[config.mk]
export PLATFORM = ihp-sg13g2
export DESIGN_NAME = mvu_data_transposer
export DESIGN_NICKNAME = d
export VERILOG_FILES = /design/src/rtl/mvu_data_transposer.sv
export SDC_FILE = /design/constraint.sdc
export NUM_CORES = 2
export LEC_CHECK = 0
export ABC_CLOCK_PERIOD_IN_PS = 5100
export BUFFER_PORTS_ARGS = -buffer_cell sg13g2_buf_2
export CORE_ASPECT_RATIO = 1.2
export CORE_UTILIZATION = 50
export CTS_CLUSTER_DIAMETER = 120
export DETAILED_ROUTE_END_ITERATION = 6
export GPL_ROUTABILITY_DRIVEN = 0
export GPL_TIMING_DRIVEN = 0
export PLACE_DENSITY = 0.7
export RECOVER_POWER = 100
export SKIP_CTS_REPAIR_TIMING = 1
export SLEW_MARGIN = 15
export SYNTH_ARGS = -nofsm -noshare
export SYNTH_HDL_FRONTEND = slang
export SYNTH_SLANG_ARGS = --single-unit
export TNS_END_PERCENT = 5
[constraint.sdc]
create_clock -name clk -period 5.1 [get_ports clk]
set_input_delay 1.02 -clock clk [delete_from_list [all_inputs] [get_ports clk]]
set_output_delay 1.02 -clock clk [all_outputs]
set_load 0.01 [all_outputs]
[src/rtl/mvu_data_transposer.sv]
// Collects a tile of 16-bit elements from PITO (two per word) and writes it to
// MVU data memory as bit-planes, MSB plane first, one plane per cycle.
module mvu_data_transposer #(
    parameter int XPR_LEN = 32,
    parameter int BDBANKW = 64,
    parameter int BDBANKA = 15
) (
    input  logic               clk,
    input  logic               rst_n,
    input  logic               start,
    input  logic [4:0]         prec,
    input  logic [BDBANKA-1:0] baddr,
    input  logic [XPR_LEN-1:0] iword,
    input  logic               iword_valid,
    output logic               busy,
    output logic               wr_en,
    output logic [BDBANKA-1:0] wr_addr,
    output logic [BDBANKW-1:0] wr_word
);

    localparam int NWORDS = BDBANKW / 2;
    localparam int WCW    = $clog2(NWORDS);

    typedef enum logic [1:0] {IDLE, LOAD, WRITE} state_t;

    state_t                    r_state, w_state_nxt;
    logic [4:0]                r_prec;
    logic [4:0]                r_pcnt;
    logic [4:0]                w_k_nxt;
    logic [3:0]                w_plane;
    logic [BDBANKA-1:0]        r_baddr;
    logic [WCW-1:0]            r_wcnt;
    logic [BDBANKW-1:0][15:0]  r_elem;
    logic [BDBANKW-1:0][15:0]  w_elem_nxt;
    logic [BDBANKW-1:0]        w_word_nxt;
    logic                      w_accept;
    logic                      w_start_ok;
    logic                      r_wr_en;
    logic [BDBANKA-1:0]        r_wr_addr;
    logic [BDBANKW-1:0]        r_wr_word;

    always_comb begin
        w_start_ok  = start && (prec != 5'd0) && (prec <= 5'd16);
        w_accept    = (r_state == LOAD) && iword_valid;
        w_state_nxt = r_state;
        w_k_nxt     = '0;
        case (r_state)
            IDLE:  if (w_start_ok) w_state_nxt = LOAD;
            LOAD:  if (w_accept && (r_wcnt == WCW'(NWORDS - 1))) w_state_nxt = WRITE;
            WRITE: begin
                w_k_nxt = r_pcnt + 5'd1;
                if (r_pcnt == r_prec - 5'd1) w_state_nxt = IDLE;
            end
            default: w_state_nxt = IDLE;
        endcase
        w_plane = 4'(r_prec - 5'd1 - w_k_nxt);
    end

    // Output plane is taken from the post-edge buffer so the last word lands in the first write.
    for (genvar i = 0; i < BDBANKW; i++) begin : g_lane
        assign w_elem_nxt[i] = (w_accept && (r_wcnt == WCW'(i / 2)))
                               ? iword[16*(i%2) +: 16] : r_elem[i];
        assign w_word_nxt[i] = w_elem_nxt[i][w_plane];
    end

    always_ff @(posedge clk or negedge rst_n) begin
        if (!rst_n) begin
            r_state   <= IDLE;
            r_prec    <= '0;
            r_baddr   <= '0;
            r_wcnt    <= '0;
            r_pcnt    <= '0;
            r_wr_en   <= 1'b0;
            r_wr_addr <= '0;
            r_wr_word <= '0;
        end else begin
            r_state <= w_state_nxt;
            r_wr_en <= (w_state_nxt == WRITE);
            if (r_state == IDLE && w_start_ok) begin
                r_prec  <= prec;
                r_baddr <= baddr;
                r_wcnt  <= '0;
                r_pcnt  <= '0;
            end
            if (w_accept) r_wcnt <= r_wcnt + 1'b1;
            if (w_state_nxt == WRITE) begin
                r_pcnt    <= w_k_nxt;
                r_wr_addr <= r_baddr + BDBANKA'(w_k_nxt);
                r_wr_word <= w_word_nxt;
            end
        end
    end

    // Element buffer content is meaningless until a full tile is loaded.
    always_ff @(posedge clk) begin
        r_elem <= w_elem_nxt;
    end

    assign busy    = (r_state != IDLE);
    assign wr_en   = r_wr_en;
    assign wr_addr = r_wr_addr;
    assign wr_word = r_wr_word;

endmodule

* Word level (Yosys, flattened, before mapping) *
Index checks and enable logic that the tools add are counted.

word-level totals
  bits in registers = 1136
  input bits = 56

operators by class
  $add $sub $neg = 5
  magnitude comparators = 2
  equal/unequal tests = 35
  muxes and demuxes = 200
  reduce and logical (&&, ||, !) cells = 42

operator list
  operator                                                                       count
  16-bit two-way mux                                                             64
  1-bit binary-select mux with 4-bit select                                      64
  5-bit == test (second input constant)                                          16
  1-bit two-way mux                                                              64
  5-bit by 4-bit == test with 1-bit output (second input constant)               8
  1-bit logical AND                                                              36
  5-bit by 3-bit == test with 1-bit output (second input constant)               4
  5-bit two-way mux                                                              4
  15-bit by 5-bit adder with 15-bit output                                       1
  5-bit by 1-bit adder with 5-bit output (second input constant)                 2
  5-bit by 2-bit == test with 1-bit output (second input constant)               2
  2-bit two-way mux                                                              3
  2-bit one-hot mux with 3 select lines                                          1
  2-bit nonzero test                                                             3
  5-bit by 1-bit == test with 1-bit output (second input constant)               1
  5-bit == test                                                                  1
  5-bit less-or-equal comparator (second input constant)                         1
  5-bit logical NOT                                                              1
  4-bit by 5-bit less-than comparator with 1-bit output (second input constant)  1
  5-bit nonzero test                                                             1
  5-bit by 1-bit subtractor with 5-bit output (second input constant)            1
  2-bit == test (second input constant)                                          2
  4-bit subtractor                                                               1
  2-bit by 1-bit == test with 1-bit output (second input constant)               1
  2-bit logical NOT                                                              1

* Logic depth before layout (Yosys ltp) *
  depth in word-level cells = 7
  gate-level depth with buffers = 16

* Worst setup path before layout *
OpenSTA, ideal clock, no wires.

  path type = input -> register
  from = in iword_valid
  to = reg r_wr_word[27], in the netlist wr_word[27]
  arrival = 2335 ps
  required time = 4978 ps
  path slack = 2643 ps
  stages on the path = 11
  path buffers = 4
  path through = buf_2 -> nor2b_2 -> nand2_1 -> buf_2 -> nor2_1 -> buf_4 -> buf_2 -> mux2_1 -> mux4_1 -> mux4_1 -> mux2_1

RTL lines
  element               line  text
  from (decl)           14    input logic iword_valid,
  to (signal assigned)  89    r_wr_word <= w_word_nxt;
  to (decl)             40    logic [BDBANKW-1:0] r_wr_word;

* Worst setup path in the final report *
  from = reg r_state[0]
  to = reg r_wr_word[38], in the netlist wr_word[38]

on the way
  cells in the longest elaborated chain, start to end = 6
  elaborated cells on any way between the ends = 16

ends and longest elaborated chain
  element                                                                   line  text
  from (decl)                                                               26    state_t r_state, w_state_nxt;
  from (signal assigned)                                                    77    r_state <= w_state_nxt;
  parallel branches: the longest is 6 deep, another holds 4-bit subtractor  -

Parallel ways; which one is timed is not known. The select of a mux whose other input is x is not followed.
A chain may end at the register's enable or synchronous reset.

==> impl_results.html <==
<table>
<tr><th>Metric</th><th>Value</th></tr>
<tr><th colspan="2">Placed design</th></tr>
<tr><td>Port bufs</td><td>103</td></tr>
<tr><td>Post-placement cell area</td><td>110000 um2</td></tr>
<tr><td>Pre-CTS worst setup slack</td><td>1.63 ns</td></tr>
<tr><td>Post-DP HPWL</td><td>202000 um</td></tr>
<tr><th colspan="2">Logic synthesis</th></tr>
<tr><td>Flip-flop cell with the highest count after synthesis</td><td>dfrbpq_1</td></tr>
<tr><td>Netlist area before placement</td><td>99100 um2</td></tr>
<tr><td>Flip-flop and latch count after synthesis</td><td>1135</td></tr>
<tr><td>Netlist cell types</td><td>35</td></tr>
<tr><td>Most frequent cell after synthesis</td><td>dfrbpq_1</td></tr>
<tr><td>Sequential-to-total area share from yosys stat</td><td>0.561</td></tr>
<tr><td>YS warnings</td><td>1</td></tr>
<tr><td>Largest cells by area after synthesis</td><td>dfrbpq_1, mux4_1, mux2_1</td></tr>
<tr><td>Mean Syn Cell Area</td><td>20.6 um2</td></tr>
<tr><td>Synth top area share</td><td>0.561</td></tr>
<tr><td>Post-synthesis cell type with the largest combined area</td><td>dfrbpq_1</td></tr>
<tr><td>Number of instances in the synthesized netlist</td><td>4822</td></tr>
<tr><td>Synth cell count leaders</td><td>dfrbpq_1, a21oi_1, inv_1, nor2b_1, mux2_1</td></tr>
<tr><th colspan="2">Finish</th></tr>
<tr><td>Layout cell share with drive strength beyond 1</td><td>0.0513</td></tr>
<tr><td>Fin nets</td><td>6579</td></tr>
<tr><td>Filler Cell Count</td><td>9734</td></tr>
<tr><td>Diodes inserted</td><td>0</td></tr>
<tr><td>Area of combinational cells with multiple inputs</td><td>34500 um2</td></tr>
<tr><td>Area growth from synthesis to final layout</td><td>19.4%</td></tr>
<tr><td>Register area</td><td>55600 um2</td></tr>
<tr><td>Post-Layout Inst Area</td><td>118000 um2</td></tr>
<tr><th colspan="2">Global routing</th></tr>
<tr><td>Antenna violations before repair</td><td>4</td></tr>
<tr><td>Largest net degree at the start of global routing</td><td>17</td></tr>
<tr><td>Tot GR Track Use</td><td>0.141</td></tr>
<tr><td>Congestion Overflow GR</td><td>0</td></tr>
<tr><td>First-pass GRT wire length</td><td>356000 um</td></tr>
<tr><td>Vias in the first global route</td><td>40100</td></tr>
<tr><th colspan="2">Outcome</th></tr>
<tr><td>Result of the run</td><td>complete, but fails checks</td></tr>
<tr><td>Failing checks</td><td>max-fanout violations</td></tr>
<tr><th colspan="2">Route</th></tr>
<tr><td>Remaining number of nets flagged by the antenna check after routing</td><td>0</td></tr>
<tr><td>Detailed-route via count</td><td>39900</td></tr>
<tr><td>Drt drc</td><td>0</td></tr>
<tr><td>Length of the first detailed-routing pass in iterations</td><td>5</td></tr>
<tr><td>Total length of routed wires</td><td>256000 um</td></tr>
<tr><td>Vias per Instance</td><td>6.11</td></tr>
<tr><td>Initial DRC count</td><td>2806</td></tr>
<tr><td>Routed wirelength normalized by instance count</td><td>39.1 um</td></tr>
<tr><th colspan="2">Pwr</th></tr>
<tr><td>Comb power frac</td><td>0.309</td></tr>
<tr><td>Part of the total power dissipated in sequential elements</td><td>0.432</td></tr>
<tr><td>Static power due to leakage</td><td>5640 nW</td></tr>
<tr><td>Sw frac</td><td>0.231</td></tr>
<tr><td>Maximum ir drop on the vdd rail</td><td>5.63 mV</td></tr>
<tr><td>Power Internal</td><td>26.0 mW</td></tr>
<tr><td>Net switching component of the power</td><td>7.80 mW</td></tr>
<tr><td>Part of the power in the clock network</td><td>0.258</td></tr>
<tr><td>Power density of the placed cells</td><td>285 nW/um2</td></tr>
<tr><th colspan="2">Clock network</th></tr>
<tr><td>Clock tree root buffer cell</td><td>buf_16</td></tr>
<tr><td>Clock Sinks</td><td>1135</td></tr>
<tr><td>Clk Latency, worst-skew pair</td><td>0.44 ns</td></tr>
<tr><td>H-Tree Depth</td><td>5</td></tr>
<tr><td>Buffer depth of the longest clock path</td><td>4</td></tr>
<tr><td>Number of buffers inserted during clock tree synthesis</td><td>191</td></tr>
<tr><td>CTS tree</td><td>built</td></tr>
<tr><td>Clock Pin Slew Worst Setup and Hold Paths</td><td>0.02 ns</td></tr>
<tr><th colspan="2">Critical path</th></tr>
<tr><td>Critical path data required time</td><td>5.37 ns</td></tr>
<tr><td>Critical path's slowest cell</td><td>dlygate4sd3_1</td></tr>
<tr><td>Crit path launch type</td><td>flip-flop</td></tr>
<tr><td>Crit Path Category</td><td>flip-flop to flip-flop</td></tr>
<tr><td>Critical path cell sequence</td><td>nor2b_1, buf_1, nand3_1, dlygate4sd2_1, buf_1, nor2_1, buf_1, nor2_1, buf_1, inv_1, nand3b_1, buf_1, dlygate4sd3_1, buf_1, dlygate4sd3_1, buf_1, o21ai_1, a221oi_1</td></tr>
<tr><td>Kind of capture point of the worst setup path</td><td>flip-flop</td></tr>
<tr><td>Arrival time of the worst setup path</td><td>4.50 ns</td></tr>
<tr><td>Terminus of the critical flop-to-flop path</td><td>wr_word[38]</td></tr>
<tr><td>Worst r2r path cells</td><td>18</td></tr>
<tr><td>Largest fanout on the critical path</td><td>8</td></tr>
<tr><td>Start of the worst register-to-register path</td><td>r_state[0]</td></tr>
<tr><td>Register-to-register path setup slack</td><td>0.88 ns</td></tr>
<tr><td>Largest stage delay on the critical path</td><td>0.50 ns</td></tr>
<tr><td>Cell type with the highest occurrence count on the critical path</td><td>buf_1</td></tr>
<tr><th colspan="2">Timing</th></tr>
<tr><td>Fmax achieved</td><td>237 MHz</td></tr>
<tr><td>Hold Vio Cnt, Final</td><td>0</td></tr>
<tr><td>Relative slew margins</td><td>0.752</td></tr>
<tr><td>Hold slack</td><td>0.279 ns</td></tr>
<tr><td>Number of max-fanout violations in the final report</td><td>1</td></tr>
<tr><td>Fin crit share</td><td>0.828</td></tr>
<tr><td>Final Critical Period</td><td>4.22 ns</td></tr>
<tr><td>Count of final setup violators</td><td>0</td></tr>
<tr><td>Number of pins with negative max-slew slack in the final report</td><td>0</td></tr>
<tr><td>Setup slack of the critical path after layout</td><td>0.877 ns</td></tr>
<tr><td>Unrepaired setup endpoints after global routing</td><td>no</td></tr>
<tr><td>Final total negative setup slack</td><td>0 ns</td></tr>
<tr><td>Largest clock skew in the final design</td><td>0.0274 ns</td></tr>
<tr><td>Slew at the pin with the worst max-slew slack</td><td>0.621 ns</td></tr>
<tr><th colspan="2">Floorplan</th></tr>
<tr><td>Die Outline Area</td><td>231000 um2</td></tr>
<tr><td>Horiz. Die Dim</td><td>441 um</td></tr>
<tr><td>Area of the core region</td><td>196000 um2</td></tr>
<tr><td>Well tap count</td><td>0</td></tr>
<tr><td>Placement row count</td><td>128</td></tr>
<tr><td>Height of the chip</td><td>523 um</td></tr>
<tr><td>Number of top-level design ports</td><td>137</td></tr>
<tr><td>Effective utilization at floorplan</td><td>0.504</td></tr>
<tr><th colspan="2">Hold path</th></tr>
<tr><td>Hold Crit Start</td><td>wr_addr[3]</td></tr>
<tr><td>End point of the worst hold path</td><td>wr_addr[3]</td></tr>
<tr><td>Class of the most critical hold timing path</td><td>flip-flop to flip-flop</td></tr>
<tr><td>Worst hold path stage count</td><td>2</td></tr>
<tr><th colspan="2">Flow run</th></tr>
<tr><td>Max-cap violations</td><td>0</td></tr>
</table>
==> final cells by class <==
type,instances,area share
multi-input combinational,2499,0.292
clock inverter,1,0.0000460
buffer,485,0.0349
inverter,702,0.0323
tie,1024,0.0628
clock buffer,205,0.0786
sequential,1135,0.470
timing repair buffer,485,0.0300
==> power groups by stage <==
| stage | combinational, mW | clock (mW) | sequential [mW] |
|---|---|---|---|
| floorplan | 7.60 | 0 | 14.6 |
| global placement | 9.68 | 0 | 14.6 |
| detailed placement | 10.3 | 0 | 14.7 |
| CTS | 10.4 | 8.70 | 14.6 |
| global route | 10.9 | 9.03 | 14.7 |
| finish | 10.4 | 8.73 | 14.6 |
==> cell usage in the layout, fill, tap and decap left out, drive strengths merged <==
| cell type | count |
|---|---|
| buf | 1165 |
| dfrbpq | 1135 |
| tiehi | 1024 |
| a21oi | 705 |
| inv | 703 |
| nor2b | 440 |
| mux2 | 429 |
| and2 | 272 |
| mux4 | 259 |
| o21ai | 91 |
| nand2b | 67 |
| a221oi | 60 |
| nor2 | 46 |
| nand2 | 31 |
| xnor2 | 22 |
| nand3 | 22 |
| or2 | 17 |
| xor2 | 10 |
| dlygate4sd2 | 7 |
| nor4 | 6 |
| nand4 | 6 |
| a21o | 5 |
| a22oi | 4 |
| nand3b | 3 |
| dlygate4sd3 | 3 |
| and3 | 1 |
| nor3 | 1 |
| or4 | 1 |
| or3 | 1 |
==> critical path: cells and delay by family, from the launching register on <==
family	cells	cell delay, ns
compound gates	2	0.27
buf+inv	11	2.84
flops	1	0.20
simple gates	5	0.76
==> flip-flops by register name, indices dropped and copies added (netlist names) <==
name and flops:
wr_addr 15, r_pcnt 5, r_baddr 15, r_prec 5, r_wcnt 5, r_state 2
r_elem 1024, wr_word 64
==> metal layers <==
metal,routed length [um],up-vias,share of wire,track usage
Metal1,-,19500,-,-
Metal5,320,-,0.0013,0.000235
Metal2,122000,19100,0.48,0.324
Metal4,12400,28,0.049,0.00875
Metal3,121000,1278,0.47,0.240
==> cells by family (layout without fill, tap and decap cells) <==
kind of cell | Yosys count | after routing | synth area share
buf+inv | 1187 | 1878 | 0.0905
flops | 1135 | 1135 | 0.561
simple gates | 914 | 914 | 0.0829
compound gates | 865 | 865 | 0.0828
mux | 688 | 688 | 0.178
xor+xnor | 32 | 32 | 0.00469
other cells | 1 | 1024 | 0.0000732
==> stage by stage <==
stage / std cells / utilization / power [mW]
final: 6536 / 0.602 / 33.8
after detailed placement: 6330 / 0.561 / 25.0
after global placement: 5948 / 0.547 / 24.3
after global routing: 6536 / 0.602 / 34.6
after CTS: 6536 / 0.608 / 33.7
after floorplan: 5845 / - / 22.2
==> how the worst max path moves through the flow <==
stage	start	to	slack (ns)	cells past startpoint
5_1_grt	r_state[0]	wr_word[35]	0.77	18
3_5_place_dp	r_prec[0]	wr_word[55]	1.63	14
2_1_floorplan	iword_valid	wr_word[27]	2.64	11
4_1_cts	r_state[0]	wr_word[53]	1.61	15
6_report	r_state[0]	wr_word[38]	0.88	18
3_3_place_gp	rst_n	wr_word[47]	1.95	1
No activity file was read; power rests on OpenSTA's default activity.
